===== config.mk =====
export PLATFORM = ihp-sg13g2
export DESIGN_NAME = clk_div_gen_flat
export DESIGN_NICKNAME = d
export VERILOG_FILES = /design/src/rtl/clk_div_gen_pkg.sv /design/src/rtl/clk_div_gen_if.sv /design/src/rtl/clk_div_gen_ch.sv /design/src/rtl/clk_div_gen.sv /design/src/flat_wrapper.sv
export SDC_FILE = /design/constraint.sdc
export NUM_CORES = 1
export LEC_CHECK = 0
export BUFFER_PORTS_ARGS = -buffer_cell sg13g2_buf_4
export CORE_MARGIN = 20
export CORE_UTILIZATION = 56
export DETAILED_ROUTE_END_ITERATION = 8
export PLACE_DENSITY = 0.74
export SLEW_MARGIN = 20
export SYNTH_ARGS = -nofsm -noshare
export SYNTH_HDL_FRONTEND = slang
export SYNTH_SLANG_ARGS = --single-unit

===== constraint.sdc =====
create_clock -name clk -period 2.2 [get_ports clk]
set_clock_uncertainty 0.1 [all_clocks]
set_input_delay 0.11 -clock clk [delete_from_list [all_inputs] [get_ports clk]]
set_output_delay 0.11 -clock clk [all_outputs]
set_load 0.1 [all_outputs]

===== src/rtl/clk_div_gen_pkg.sv =====
// Shared types, constants and helpers for the multi-channel clock divider/enable generator.
package clk_div_pkg;

    localparam int unsigned DIV_W_DEF = 8;
    localparam int unsigned DIV_OFF   = 0;

    typedef logic [DIV_W_DEF-1:0] div_t;

    // Channel-select width; a single channel still needs one select bit.
    function automatic int unsigned sel_w(input int unsigned n);
        return (n > 32'd1) ? 32'($clog2(n)) : 32'd1;
    endfunction

endpackage


===== src/rtl/clk_div_gen_if.sv =====
// Divisor-configuration handshake between a programming agent and clk_div_gen.
interface clk_div_gen_if
    import clk_div_pkg::*;
#(
    parameter int unsigned NUM_CH = 4,
    parameter int unsigned DIV_W  = DIV_W_DEF
);
    localparam int unsigned CH_W = sel_w(NUM_CH);

    logic             cfg_valid;
    logic [CH_W-1:0]  cfg_ch;
    logic [DIV_W-1:0] cfg_div;
    logic             cfg_ready;

    modport master (
        output cfg_valid,
        output cfg_ch,
        output cfg_div,
        input  cfg_ready
    );

    modport slave (
        input  cfg_valid,
        input  cfg_ch,
        input  cfg_div,
        output cfg_ready
    );

endinterface


===== src/rtl/clk_div_gen_ch.sv =====
// One divider channel: period counter, active/pending divisor and registered outputs.
module clk_div_ch
    import clk_div_pkg::*;
#(
    parameter int unsigned DIV_W   = DIV_W_DEF,
    parameter int unsigned DEF_DIV = 2
) (
    input  logic             clk,
    input  logic             rst,
    input  logic             en,
    input  logic             sync,
    input  logic             load_req,
    input  logic [DIV_W-1:0] load_div,
    output logic             pend_vld,
    output logic             clk_en_o,
    output logic             clk_div_o
);

    localparam logic [DIV_W-1:0] DIV_RST  = DIV_W'(DEF_DIV);
    localparam logic [DIV_W-1:0] DIV_PARK = DIV_W'(DIV_OFF);

    logic [DIV_W-1:0] cnt_q, cnt_d;
    logic [DIV_W-1:0] div_q, div_d;
    logic [DIV_W-1:0] pend_div_q, pend_div_d;
    logic             pend_vld_q, pend_vld_d;
    logic             clk_en_q, clk_en_d;
    logic             clk_div_q, clk_div_d;

    logic             run_c;
    logic             term_c;
    logic             wrap_c;
    logic [DIV_W:0]   half_c;

    // A disabled or parked channel sits at count 0, so it wraps (and can adopt a pending divisor) every cycle.
    always_comb begin
        run_c  = en && (div_q != DIV_PARK);
        term_c = run_c && (cnt_q == (div_q - DIV_W'(1)));
        wrap_c = sync || term_c || !run_c;
        half_c = ({1'b0, div_q} + (DIV_W+1)'(1)) >> 1;
    end

    always_comb begin
        cnt_d      = cnt_q;
        div_d      = div_q;
        pend_div_d = pend_div_q;
        pend_vld_d = pend_vld_q;
        clk_en_d   = 1'b0;
        clk_div_d  = 1'b0;

        if (wrap_c) begin
            cnt_d = '0;
            if (pend_vld_q) begin
                div_d      = pend_div_q;
                pend_vld_d = 1'b0;
            end
        end else begin
            cnt_d = cnt_q + DIV_W'(1);
        end

        if (load_req) begin
            pend_div_d = load_div;
            pend_vld_d = 1'b1;
        end

        // High phase covers ceil(div/2) counts, so odd divisors favour the high phase.
        if (run_c) begin
            clk_en_d  = term_c;
            clk_div_d = ({1'b0, cnt_q} < half_c);
        end
    end

    always_ff @(posedge clk or posedge rst) begin
        if (rst) begin
            cnt_q      <= '0;
            div_q      <= DIV_RST;
            pend_div_q <= '0;
            pend_vld_q <= 1'b0;
            clk_en_q   <= 1'b0;
            clk_div_q  <= 1'b0;
        end else begin
            cnt_q      <= cnt_d;
            div_q      <= div_d;
            pend_div_q <= pend_div_d;
            pend_vld_q <= pend_vld_d;
            clk_en_q   <= clk_en_d;
            clk_div_q  <= clk_div_d;
        end
    end

    assign pend_vld  = pend_vld_q;
    assign clk_en_o  = clk_en_q;
    assign clk_div_o = clk_div_q;

endmodule


===== src/rtl/clk_div_gen.sv =====
// Multi-channel clock-enable / divided-clock generator with glitch-free runtime divisor updates.
module clk_div_gen
    import clk_div_pkg::*;
#(
    parameter int unsigned NUM_CH  = 4,
    parameter int unsigned DIV_W   = DIV_W_DEF,
    parameter int unsigned DEF_DIV = 2
) (
    input  logic              clk,
    input  logic              rst,
    input  logic [NUM_CH-1:0] ch_en,
    input  logic              sync,
    clk_div_gen_if.slave      cfg,
    output logic [NUM_CH-1:0] clk_en_o,
    output logic [NUM_CH-1:0] clk_div_o
);

    localparam int unsigned CH_W = sel_w(NUM_CH);

    logic [NUM_CH-1:0] pend_vld;
    logic [NUM_CH-1:0] load_req_c;
    logic              ready_c;

    // Ready depends only on the selected channel's pending flag; out-of-range selects are always ready.
    always_comb begin
        ready_c = 1'b1;
        for (int i = 0; i < NUM_CH; i++) begin
            if ((cfg.cfg_ch == CH_W'(i)) && pend_vld[i]) begin
                ready_c = 1'b0;
            end
        end
    end

    assign cfg.cfg_ready = ready_c;

    always_comb begin
        load_req_c = '0;
        for (int i = 0; i < NUM_CH; i++) begin
            load_req_c[i] = cfg.cfg_valid && ready_c && (cfg.cfg_ch == CH_W'(i));
        end
    end

    for (genvar g = 0; g < NUM_CH; g++) begin : g_ch
        clk_div_ch #(
            .DIV_W   (DIV_W),
            .DEF_DIV (DEF_DIV)
        ) u_ch (
            .clk       (clk),
            .rst       (rst),
            .en        (ch_en[g]),
            .sync      (sync),
            .load_req  (load_req_c[g]),
            .load_div  (cfg.cfg_div),
            .pend_vld  (pend_vld[g]),
            .clk_en_o  (clk_en_o[g]),
            .clk_div_o (clk_div_o[g])
        );
    end

endmodule


===== src/flat_wrapper.sv =====
// flat-port wrapper written by rule: the top's interface ports become plain ports
module clk_div_gen_flat import clk_div_pkg::*;
#(
    parameter int unsigned NUM_CH  = 4,
    parameter int unsigned DIV_W   = DIV_W_DEF,
    parameter int unsigned DEF_DIV = 2
)
  (clk, rst, ch_en, sync, clk_en_o, clk_div_o, cfg_cfg_valid, cfg_cfg_ch, cfg_cfg_div, cfg_cfg_ready);
  clk_div_gen_if #(.NUM_CH(NUM_CH), .DIV_W(DIV_W)) cfg_i ();
  input  logic clk;
  input  logic rst;
  input  logic [NUM_CH-1:0] ch_en;
  input  logic sync;
  output logic [NUM_CH-1:0] clk_en_o;
  output logic [NUM_CH-1:0] clk_div_o;
  input wire logic [$bits(cfg_i.cfg_valid)-1:0] cfg_cfg_valid;
  input wire logic [$bits(cfg_i.cfg_ch)-1:0] cfg_cfg_ch;
  input wire logic [$bits(cfg_i.cfg_div)-1:0] cfg_cfg_div;
  output wire logic [$bits(cfg_i.cfg_ready)-1:0] cfg_cfg_ready;
  assign cfg_i.cfg_valid = cfg_cfg_valid;
  assign cfg_i.cfg_ch = cfg_cfg_ch;
  assign cfg_i.cfg_div = cfg_cfg_div;
  assign cfg_cfg_ready = cfg_i.cfg_ready;
  clk_div_gen #(.NUM_CH(NUM_CH), .DIV_W(DIV_W), .DEF_DIV(DEF_DIV)) u_core (.clk(clk), .rst(rst), .ch_en(ch_en), .sync(sync), .cfg(cfg_i), .clk_en_o(clk_en_o), .clk_div_o(clk_div_o));
endmodule

-- After elaboration in Yosys (flattened, before gate mapping)
Index checks and enable logic that the tools add are counted.
- flip-flop bits (word level): 108
- input port bits: 18
- logic and storage cells: 113
- $add $sub $neg: 12
- $lt $le $gt $ge: 4
- equality and inequality tests: 7
- mux-type cells: 24
- reductions and logical operators: 42
- operators with widths (kind ; number):
    $add 8x1->9 const B ; 4
    $add 8x1->8 const B ; 4
    $eq 8x8->1 ; 4
    $lt 8x8->1 ; 4
    $mux 8 ; 4
    $reduce_bool 8->1 ; 4
    $sub 8x1->8 const B ; 4
    $mux 1 ; 20
    $logic_and 1x1->1 ; 17
    $logic_or 1x1->1 ; 8
    $reduce_and 2->1 ; 4
    $reduce_bool 2->1 ; 4
    $eq 2x2->1 const B ; 2
    $logic_not 1->1 ; 4
    $eq 2x1->1 const B ; 1
    $logic_not 2->1 ; 1

-- Logic depth before layout (Yosys ltp)
Gate-level depths: netlist of run 1.
- depth after elaboration: 9
- gate-level depth with buffers: 10
- mapped depth without buffers: 7

-- Modules after synthesis
Synthesis of run 1 repeated with hierarchy kept, for this count alone.
- cells, all modules: 613
- area total of the unflattened synthesis: 10704.8 µm²
- by module, submodules not included (module ; times used ; cells an instance ; area an instance (µm²)):
    clk_div_ch ; 4 ; 151 ; 2650.8
    clk_div_gen ; 1 ; 9 ; 101.6

-- Worst setup path before layout of run 1
No wires, ideal clock.
- path type: reg-to-reg
- start point: register u_core.g_ch[2].u_ch.div_q[0]
- end point: register u_core.g_ch[2].u_ch.div_q[6]
- data arrival time: 1.274 ns
- data required time: 1.981 ns
- path slack: 0.707 ns
- cell stages (with the launch flop): 11
- buffers on the path: 3
- period minus slack after synthesis: 1.493 ns
- cell sequence: dfrbpq_1 buf_8 nand2b_2 nor3_2 mux2_1 a22oi_1 a21o_2 buf_8 nand2_1 buf_4 mux2_1
- longest elaborated chain between the ends: 6
- elaborated cells on any way between the ends: 9
- those cells by class: 1 x add/sub; 1 x eq/ne; 7 x reduce/logical
- RTL lines (what ; line ; RTL):
    from (decl) ; clk_div_gen_ch.sv:23 ; logic [DIV_W-1:0] div_q, div_d;
    from (signal assigned) ; clk_div_gen_ch.sv:82 ; div_q <= div_d;
    $sub 8x1->8 or $reduce_bool 8->1 (tied branches) ; clk_div_gen_ch.sv:37, clk_div_gen_ch.sv:36 ;
    $eq 8x8->1 or $logic_and 1x1->1 (tied branches) ; clk_div_gen_ch.sv:37, clk_div_gen_ch.sv:36 ;
    $logic_and 1x1->1 ; clk_div_gen_ch.sv:37 ; term_c = run_c && (cnt_q == (div_q - DIV_W'(1)));
    $logic_or 1x1->1 ; clk_div_gen_ch.sv:38 ; wrap_c = sync || term_c || !run_c;
    $logic_or 1x1->1 * ; clk_div_gen_ch.sv:38 ;
    $reduce_and 2->1 (no line) * ; - ;
Mark *: on every way between the ends. The rest lies on a longest branch, timed or not.
A chain may end at the register's enable or synchronous reset.

-- Final worst setup path of run 1
- start point: register u_core.g_ch[2].u_ch.div_q[1]
- end point: register u_core.g_ch[2].u_ch.div_q[3]
Same word-level chain as after synthesis.

==> results.toml, run 1 <==
[sta]
setup-violations-final = 0
setup_total_negative_slack_ns = 0
post-route-period-util_pct = 80.6
fmax_ghz = 0.564
timing.max_slew.rel_slack_pct = 87.5
timing_max_transition_violations_final = 0
setup_repair_after_global_routing_missed_its_margin = "no"
setup_slack_ns = 0.426
worst-slew-pin-transition_ns = 0.314
timing.final.crit_period_ns = 1.77
final.hold.worst_slack_ns = 0.0275
report.final.hold_viol_count = 0
drv_fanout = 1

[route]
detail_route.wirelength_um = 18800
drc_violations_left = 0
ant_nets = 0
post_drt_wl_per_cell_um = 24.4
vias = 5020
routed_via_count_divided_by_cell_count = 6.52
drtIter0Drc = 364
drt_first_pass_iters = 4

[outcome]
violations = "fanout limit"
outcome = "finished, violations left"

[setup_path]
critical_path.max_stage_delay_ns = 0.28
worstPathArrival_ns = 1.85
cp_top_family = "simple AND/OR/NAND/NOR gates"
crit_path_top_delay_cell = "nand2_1"
worstSetupEndpointType = "flop"
critical_path.cell_chain = "nor2b_1 -> and4_1 -> nor3_1 -> nor4_2 -> a21o_2 -> nand2_1 -> mux2_1"
critical_path.n_buffers_inverters = 0
critical_path.max_fanout = 8
critPathKind = "reg2reg"
critPathRequiredTime_ns = 2.28
cp-start-kind = "flop"

[logic_synthesis]
synth.ff_latch_count = 108
synth.avg_cell_area_um2 = 16.2
share_of_cell_area_taken_by_muxes_after_synthesis_pct = 10.2
synth_fp_nets = 754
seq_area_frac_synth_pct = 44.5
synth_area_um2 = 11900
synth_top_cell_area_share_pct = 44.5
synth_xor_xnor_area_share_pct = 5.74
most_frequently_used_cell_type_in_the_post_synthesis_netlist = "dfrbpq_1"
synth_common_cells = "108 x dfrbpq_1, 65 x mux2_1, 62 x nor2_1"
synthSimpleGateAreaFrac_pct = 21.9
synth_cells = 736
postSynth.topFlopCell = "dfrbpq_1"
synth_comb_area_leader = "simple AND/OR/NAND/NOR gates"
netlist.top_cell.by_area = "dfrbpq_1"
ys_types = 37
yosys-top-cells-area = "dfrbpq_1 44%, mux2_1 9.9%, xnor2_1 4.4%, nor2_1 3.8%, o21ai_1 3.5%"
synth-warning-count = 1
synth_compound_gate_area_share_pct = 9.64

[die]
ioPinCount = 27
initial_utilization_pct = 58.5
die_height_um = 186
taps = 0
coreArea_um2 = 20300
design.die.area_um2 = 34500
placement_rows = 37
fp.dieW_um = 186

[pwr]
vdd.ir_drop.worst_mv = 9.23
power_density_relative_to_cell_area_nw_per_um2 = 522
power_after_layout_w = 0.00673
total_leakage_power_nw = 550

[grt]
grt_first_pass_wirelength_um = 30800
largest_net_degree_at_the_start_of_global_routing = 17
remaining_global_route_overflow = 0
grt_util_all_layers_pct = 7.53
grt_antenna_before_repair = 0
number_of_global_route_vias_before_repair = 5023

[clock_tree]
insertion_delay_ns = 0.30
clock_tree_buf_depth = 2
cts.clk_slew.worst_paths_ns = 0.03
post-cts-setup-buffer-count = 0
clock-sinks = 108
clock_root_buffer = "buf_8"
cts_max_level = 4
cts_tree = "built"
cts-buffers-inserted = 17

[placed_design]
place.port_buffers = 26
preCtsSetupSlack_ns = 0.439
hpwlAfterDp_um = 14200
routabilityCongestion = 0.490

[layout]
area.growth.synth_to_final_pct = 8.51
antenna_cells_inserted = 0
share_of_cells_above_drive_strength_1_pct = 7.14
finalNetCount = 786

[job]
max_cap_viols = 0

[hold_path]
hold_class = "in2reg"
## final cells by class
type | count | area, µm²
fillers | 996 | 7430
multi-input cells | 507 | 5650
clock inverters | 4 | 21.8
repair buffers | 82 | 913
inverters | 52 | 285
flip-flops and latches | 108 | 5290
clock buffers | 17 | 749
## worst reg2reg max path, stage by stage (launching register included)
cell      delay [ns]
dfrbpq_1        0.26
nor2b_1         0.20
and4_1          0.19
nor3_1          0.06
nor4_2          0.18
a21o_2          0.19
nand2_1         0.28
mux2_1          0.20
## final timing paths
check	from	to	slack (ns)	cells past startpoint
setup / recovery	u_core.g_ch[2].u_ch.div_q[1]$_DFFE_PP1P_	u_core.g_ch[2].u_ch.div_q[3]$_DFFE_PP0P_	0.43	7
max in group asynchronous	rst	u_core.g_ch[1].u_ch.clk_en_o$_DFF_PP0_	0.97	6
hold reg to reg	u_core.g_ch[0].u_ch.cnt_q[7]$_DFF_PP0_	u_core.g_ch[0].u_ch.clk_div_o$_DFF_PP0_	0.20	1
min in group asynchronous	rst	u_core.g_ch[3].u_ch.clk_div_o$_DFF_PP0_	0.32	3
hold / removal	sync	u_core.g_ch[3].u_ch.pend_vld$_DFFE_PP0P_	0.03	4
setup reg to reg	u_core.g_ch[2].u_ch.div_q[1]$_DFFE_PP1P_	u_core.g_ch[2].u_ch.div_q[3]$_DFFE_PP0P_	0.43	7
## cells by family after synthesis
family / count (synthesis)
compound gates: 112
xor+xnor: 47
buf+inv: 121
flops: 108
mux: 66
simple gates: 282
## power breakdown
group,internal (W),switching [W],total [W]
Sequential,0.00321,0.000314,0.00352
Combinational,0.000750,0.000816,0.00157
Clock,0.00109,0.000552,0.00165
Total,0.00505,0.00168,0.00673
## metal layers
layer	GRT usage, %	routed length, µm	vias up	share of wire (%)
Metal5	0	0	-	0
Metal4	0	485	0	2.6
Metal3	11.6	8270	107	44
Metal2	19.4	10000	2292	53
Metal1	-	-	2621	-
## state kept, by name, indices dropped and copies added, names as in the netlist
register	cells
u_core.g_ch.u_ch.div_q	32
u_core.g_ch.u_ch.clk_div_o	4
u_core.g_ch.u_ch.clk_en_o	4
u_core.g_ch.u_ch.pend_div_q	32
u_core.g_ch.u_ch.pend_vld	4
u_core.g_ch.u_ch.cnt_q	32
## layout by cell type, fill, tap and decap left out, drive strengths merged, types with 6 or more instances in the layout
master,n
nand3,17
dlygate4sd3,14
nand2b,25
a21oi,29
nor4,11
nor2,64
nand4,11
xor2,11
nor3,23
or2,12
a221oi,9
dfrbpq,108
mux2,65
o21ai,46
a21o,16
inv,56
buf,85
and3,8
xnor2,36
a22oi,12
nand2,44
nor2b,19
and2,20
nand3b,13
or3,6
## through the flow
stage                     std cells  utilization, %  instance area [µm²]
after floorplan                 736               -                11900
final                           770            63.5                12900
after global routing            770            63.5                12900
after detailed placement        735            58.5                11900
after CTS                       770            63.5                12900
after global placement          735            58.5                11900
## what timing repair did
item                      CTS  global route
gates resized for setup     0             0
hold endpoints to repair   44             0
hold buffers               14             0
Power figures use the tool's default switching activity.
==> run 2, diff against run 1 <==
--- a/config.mk
+++ b/config.mk
@@ -5,11 +5,12 @@
 export SDC_FILE = /design/constraint.sdc
 export NUM_CORES = 1
 export LEC_CHECK = 0
+export ABC_AREA = 1
 export BUFFER_PORTS_ARGS = -buffer_cell sg13g2_buf_4
 export CORE_MARGIN = 20
 export CORE_UTILIZATION = 56
 export DETAILED_ROUTE_END_ITERATION = 8
-export PLACE_DENSITY = 0.74
+export PLACE_DENSITY = 0.75
 export SLEW_MARGIN = 20
 export SYNTH_ARGS = -nofsm -noshare
 export SYNTH_HDL_FRONTEND = slang
==> constraint.sdc (replaced) <==
create_clock -name clk -period 1.5 [get_ports clk]
set_clock_uncertainty 0.1 [all_clocks]
set_input_delay 0.075 -clock clk [delete_from_list [all_inputs] [get_ports clk]]
set_output_delay 0.075 -clock clk [all_outputs]
set_load 0.1 [all_outputs]
==> run 2 against run 1 <==
  * Largest power group unchanged
  * Total power rose by 54%
  * The run ends with fanout limit, setup timing unresolved
  * First-iteration DRC count shrank 16%
  * Utilization increased by 6.9 points
  * Critical path depth is 7 higher
  * Sequential power increased by 43%
  * Setup slack worse by 0.54 ns
  * Largest cell class unchanged
  * Routed wire length grew 6.9%
  * Global-route usage up 0.27 points
==> results.toml, run 2 <==
[outcome]
outcome = "finished, violations left"
violations = "fanout limit, setup timing"

[placed_design]
preCtsSetupSlack_ns = -0.0846
hpwlAfterDp_um = 14000
routabilityCongestion = 0.500
place.port_buffers = 26

[clock_tree]
cts_max_level = 4
clock_tree_buf_depth = 2
cts.clk_slew.worst_paths_ns = 0.03
cts_tree = "built"
cts-buffers-inserted = 17
insertion_delay_ns = 0.30
clock-sinks = 108
clock_root_buffer = "buf_8"

[layout]
layout_commonest_cell = "nand2_1"
finalNetCount = 1005
layout_common_cells = "180 x nand2_1, 96 x dfrbpq_1, 93 x buf_1"
area.growth.synth_to_final_pct = 22.9
antenna_cells_inserted = 0
final_core_utilization_pct = 70.3
reg.largest.list = "u_core.g_ch.u_ch.cnt_q (32), u_core.g_ch.u_ch.div_q (32), u_core.g_ch.u_ch.pend_div_q (32)"
share_of_cells_above_drive_strength_1_pct = 23.7

[sta]
setup_slack_ns = -0.118
worst-slew-pin-transition_ns = 0.228
timing_max_transition_violations_final = 0
drv_fanout = 1
post-route-period-util_pct = 108
fmax_ghz = 0.618
report.final.hold_viol_count = 0
final.hold.worst_slack_ns = 0.0821
setup-violations-final = 66
setup_repair_after_global_routing_missed_its_margin = "yes"
setup_total_negative_slack_ns = -3.61
timing.max_slew.rel_slack_pct = 90.9
timing.final.crit_period_ns = 1.62

[logic_synthesis]
synth_area_um2 = 11400
synth_fp_nets = 851
netlist.top_cell.by_area = "dfrbpq_1"
yosys-top-cells-area = "dfrbpq_1 46%, nand2_1 16%, nand3_1 6.1%, nor2_1 5.5%, inv_1 4.3%"
synth-warning-count = 1
synth_top_cell_area_share_pct = 46.4
most_frequently_used_cell_type_in_the_post_synthesis_netlist = "nand2_1"
postSynth.topFlopCell = "dfrbpq_1"
ys_types = 27
synth.avg_cell_area_um2 = 13.7
synth_common_cells = "251 x nand2_1, 108 x dfrbpq_1, 91 x inv_1"
synth.ff_latch_count = 108
seq_area_frac_synth_pct = 46.4
synth_cells = 833

[die]
taps = 0
die_height_um = 183
design.die.area_um2 = 33400
placement_rows = 37
coreArea_um2 = 19900
fp.dieW_um = 183
initial_utilization_pct = 57.2
ioPinCount = 27

[grt]
grt_util_all_layers_pct = 7.80
largest_net_degree_at_the_start_of_global_routing = 17
grt_antenna_before_repair = 0
remaining_global_route_overflow = 0
number_of_global_route_vias_before_repair = 5495
grt_first_pass_wirelength_um = 31600

[route]
vias = 5720
wl_metal2_um = 11700
post_drt_wl_per_cell_um = 20.3
detail_route.wirelength_um = 20100
drt_first_pass_iters = 4
metal4RoutedLength_um = 891
drc_violations_left = 0
routed_via_count_divided_by_cell_count = 5.78
dr_wl_metal3_um = 7540
ant_nets = 0
drtIter0Drc = 306

[setup_path]
crit_path_top_delay_cell = "dfrbpq_2"
worstPathArrival_ns = 1.70
critical_path.max_fanout = 5
critPathKind = "reg2reg"
critical-path-top-cell-by-count = "nand2_2"
cp-start-kind = "flop"
critPathRequiredTime_ns = 1.58
critical_path.cell_chain = "inv_4 -> nor3_2 -> nand3_1 -> buf_1 -> nand2_1 -> nand2_2 -> xor2_1 -> nor3_2 -> nand2_2 -> nand2_2 -> nand2_2 -> buf_2 -> nand2_1 -> nand2_1"
worstSetupEndpointType = "flop"
critical_path.max_stage_delay_ns = 0.21

[hold_path]
hold_class = "in2reg"

[pwr]
vdd.ir_drop.worst_mv = 40.0
total_leakage_power_nw = 473
power_density_relative_to_cell_area_nw_per_um2 = 741

[job]
max_cap_viols = 0
[run 2: changes by cell type after synthesis, sizes merged, moves of 19 or more]
cell,previous run,this run
nand2,44,265
mux2,65,0
nand3,17,77
inv,52,93
buf,69,35
nor2,64,90
and2,20,1
[run 2: what timing repair did]
item	CTS	global route
endpoints found under the hold margin	40	0
gates resized for setup	30	115
setup buffers	28	36
pin swaps	21	50
hold buffers	16	0
setup endpoints to repair	64	87
[run 2: final cells by class]
| cell class | instances | area (µm²) |
|---|---|---|
| multi-input combinational | 597 | 5570 |
| fill | 914 | 5920 |
| timing repair buffer | 170 | 1830 |
| inverter | 93 | 539 |
| clock buffer | 17 | 749 |
| clock inverter | 4 | 21.8 |
| sequential | 108 | 5310 |
[run 2: path summary, 6_finish.rpt]
check / from / to / slack, ns / cells after the start
worst min-delay path: sync / u_core.g_ch[1].u_ch.cnt_q[0]$_DFF_PP0_ / 0.08 / 5
worst max-delay path: u_core.g_ch[1].u_ch.div_q[1]$_DFFE_PP1P_ / u_core.g_ch[1].u_ch.div_q[2]$_DFFE_PP0P_ / -0.12 / 14
max in group asynchronous: rst / u_core.g_ch[0].u_ch.cnt_q[1]$_DFF_PP0_ / 0.44 / 5
worst min register to register: u_core.g_ch[1].u_ch.pend_div_q[7]$_DFFE_PP0P_ / u_core.g_ch[1].u_ch.pend_div_q[7]$_DFFE_PP0P_ / 0.19 / 2
min in group asynchronous: rst / u_core.g_ch[3].u_ch.div_q[5]$_DFFE_PP0P_ / 0.33 / 3
worst max register to register: u_core.g_ch[1].u_ch.div_q[1]$_DFFE_PP1P_ / u_core.g_ch[1].u_ch.div_q[2]$_DFFE_PP0P_ / -0.12 / 14
[run 2: logic make-up (layout without fill, tap and decap cells)]
group,count (synthesis),count (layout),share of synthesized area (%)
simple gates,492,492,35.0
buf+inv,128,284,8.54
flops,108,108,46.4
compound gates,71,71,5.80
xor+xnor,34,34,4.33
[run 2: through the flow]
step	instances	total power (W)	cell area [µm²]
floorplan	833	0.00684	11600
global placement	899	0.00720	12000
detailed placement	899	0.00731	12000
CTS	964	0.00996	13300
global route	989	0.0109	14000
finish	989	0.0104	14000
[run 2: worst max-delay path: cells and delay by family (launching register included)]
family / cells / cell delay [ns]
flops: 1 / 0.21
simple gates: 10 / 0.80
buf+inv: 3 / 0.24
xor+xnor: 1 / 0.13
[run 2: layer usage]
layer   GRT usage, %  part of all wire [%]  up-vias
Metal5             0                     0        -
Metal4             0                   4.4        0
Metal3          10.9                    38      161
Metal2          21.6                    58     2529
Metal1             -                     -     3030
[run 2: power by group]
part | internal, W | switching [W]
registers | 0.00468 | 0.000339
logic | 0.00122 | 0.00174
clock network | 0.00160 | 0.000804
==> run 3, diff against run 2 <==
--- a/config.mk
+++ b/config.mk
@@ -15,3 +15,4 @@
 export SYNTH_ARGS = -nofsm -noshare
 export SYNTH_HDL_FRONTEND = slang
 export SYNTH_SLANG_ARGS = --single-unit
+export TNS_END_PERCENT = 5
==> run 3 against run 2 <==
  * The flow still finishes with violations (fanout limit, setup timing)
  * Sequential power decreased by 0.8%
  * Routed wire length shrank 3.7%
  * Critical endpoint is now u_core.g_ch[3].u_ch.div_q[0]$_DFFE_PP0P_
  * Flip-flop and latch count did not move
  * Setup slack worse by 0.042 ns
  * Non-clock buffer count shrank 30
  * Critical path depth shrank 1
  * Combinational power decreased by 12%
  * Via count decreased by 2.8%
  * Clock power barely moved
==> results.toml, run 3 (synthesis gave the netlist of run 2 again) <==
[die]
coreArea_um2 = 19900
placement_rows = 37
design.die.area_um2 = 33400
fp.dieW_um = 183
initial_utilization_pct = 57.2
ioPinCount = 27
taps = 0
die_height_um = 183

[clock_tree]
clock-sinks = 108
cts.clk_slew.worst_paths_ns = 0.03
clock_root_buffer = "buf_8"
cts-buffers-inserted = 17
cts_max_level = 4
insertion_delay_ns = 0.30
cts_tree = "built"
clock_tree_buf_depth = 2

[route]
drt_first_pass_iters = 4
detail_route.wirelength_um = 19300
ant_nets = 0
dr_wl_metal3_um = 7570
routed_via_count_divided_by_cell_count = 5.79
metal4RoutedLength_um = 588
vias = 5557
post_drt_wl_per_cell_um = 20.2
wl_metal2_um = 11200
drtIter0Drc = 271
drc_violations_left = 0

[hold_path]
hold_class = "in2reg"

[sta]
post-route-period-util_pct = 111
report.final.hold_viol_count = 0
timing_max_transition_violations_final = 0
setup_total_negative_slack_ns = -1.97
drv_fanout = 1
setup-violations-final = 25
timing.max_slew.rel_slack_pct = 89.8
setup_slack_ns = -0.160
setup_repair_after_global_routing_missed_its_margin = "yes"
worst-slew-pin-transition_ns = 0.256
fmax_ghz = 0.602
timing.final.crit_period_ns = 1.66

[layout]
layout_commonest_cell = "nand2_1"
area.growth.synth_to_final_pct = 17.2
finalNetCount = 975
final_core_utilization_pct = 67.0
antenna_cells_inserted = 0
final.fill_count = 963
share_of_cells_above_drive_strength_1_pct = 15.8
layout_common_cells = "230 x nand2_1, 100 x dfrbpq_1, 90 x inv_1"
final_area_um2 = 13400
reg.largest.list = "u_core.g_ch.u_ch.cnt_q (32), u_core.g_ch.u_ch.div_q (32), u_core.g_ch.u_ch.pend_div_q (32)"

[grt]
largest_net_degree_at_the_start_of_global_routing = 17
grt_util_all_layers_pct = 7.97
remaining_global_route_overflow = 0
grt_antenna_before_repair = 0
grt_first_pass_wirelength_um = 32100
number_of_global_route_vias_before_repair = 5407

[pwr]
power.clock.fraction_pct = 24.2
total_leakage_power_nw = 498
seq_power_share_pct = 49.7
power_after_layout_w = 0.0100
power.switching_w = 0.00271
vdd.ir_drop.worst_mv = 8.51
sw_frac_of_total_pct = 27.1
power_density_relative_to_cell_area_nw_per_um2 = 749
pwr-share-comb_pct = 26.1
cellInternalPower_w = 0.00730

[placed_design]
detailed_place.area_um2 = 12100
preCtsSetupSlack_ns = -0.121
hpwlAfterDp_um = 14600
routabilityCongestion = 0.511
place.port_buffers = 26

[setup_path]
critPathRequiredTime_ns = 1.58
cp-start-kind = "flop"
critPathKind = "reg2reg"
rrSetupSlack_ns = -0.16
critical_path.max_fanout = 8
worstSetupEndpointType = "flop"
worstPathArrival_ns = 1.74

[outcome]
violations = "fanout limit, setup timing"
outcome = "finished, violations left"

[job]
max_cap_viols = 0
## run 3: cell count changes in the layout (fill, tap and decap cells not counted), moves of 3 or more
cell      previous run  this run
dfrbpq_2            12         8
nand2_2             85        35
nand2_1            180       230
dfrbpq_1            96       100
buf_8               13         5
inv_1               87        90
nor2_1              67        77
buf_1               93        75
nor2_2              23        13
## run 3: repair_timing
action                                  4_1_cts  5_1_grt
pin swaps                                     4       16
hold buffers                                 14        0
resized for setup                            26       33
endpoints found under the hold margin        40        0
endpoints found under the setup margin       66       87
cloned                                        0        0
setup buffers                                 8        5
## run 3: per-layer routing
layer	vias to the layer above	global-route usage, %	part of all wire (%)
Metal3	121	11.3	39
Metal4	0	0	3.0
Metal1	2980	-	-
Metal2	2456	21.8	58
Metal5	-	0	0
## run 3: power by group through the flow
stage	combinational [W]	clock [W]	sequential [W]
6_report	0.00261	0.00242	0.00498
5_1_grt	0.00292	0.00257	0.00502
4_1_cts	0.00249	0.00247	0.00497
3_5_place_dp	0.00237	0	0.00498
3_3_place_gp	0.00226	0	0.00496
2_1_floorplan	0.00193	0	0.00490
## run 3: worst max-delay path, cell delays in order, from the launching register on
cell and delay [ns]:
dfrbpq_2 0.20, inv_4 0.03, nor3_2 0.12, nand4_1 0.19, buf_1 0.11, nand2_1 0.04
nand2_1 0.08, xnor2_1 0.13, nor2_2 0.08, nand2_2 0.07, nand2_2 0.11, nand2_2 0.16
nand2_2 0.07, nand2_2 0.05
## run 3: per-stage QoR
step	cells	hold slack, ns
4_1_cts	954	0.0348
3_3_place_gp	911	0.178
5_1_grt	959	0.0442
2_1_floorplan	833	0.118
3_5_place_dp	911	0.186
6_report	959	0.0465
## run 3: cell type report
cell class                 instances  area (µm²)  area share [%]
clock inverter                     4        21.8           0.163
clock buffer                      17         749            5.61
sequential                       108        5310            39.7
inverter                          93         530            3.96
multi-input combinational        597        5310            39.7
timing repair buffer             140        1460            10.9
## run 3: path summary, 6_finish.rpt
path                                                                from                                       endpoint  cells past startpoint
min in group asynchronous                                            rst         u_core.g_ch[3].u_ch.clk_en_o$_DFF_PP0_                      3
hold reg to reg            u_core.g_ch[1].u_ch.pend_div_q[3]$_DFFE_PP0P_  u_core.g_ch[1].u_ch.pend_div_q[3]$_DFFE_PP0P_                      2
hold / removal                                             cfg_cfg_ch[0]       u_core.g_ch[1].u_ch.pend_vld$_DFFE_PP0P_                      4
max in group asynchronous                                            rst       u_core.g_ch[1].u_ch.div_q[1]$_DFFE_PP1P_                      5
setup / recovery                u_core.g_ch[3].u_ch.div_q[1]$_DFFE_PP1P_       u_core.g_ch[3].u_ch.div_q[0]$_DFFE_PP0P_                     13
setup reg to reg                u_core.g_ch[3].u_ch.div_q[1]$_DFFE_PP1P_       u_core.g_ch[3].u_ch.div_q[0]$_DFFE_PP0P_                     13
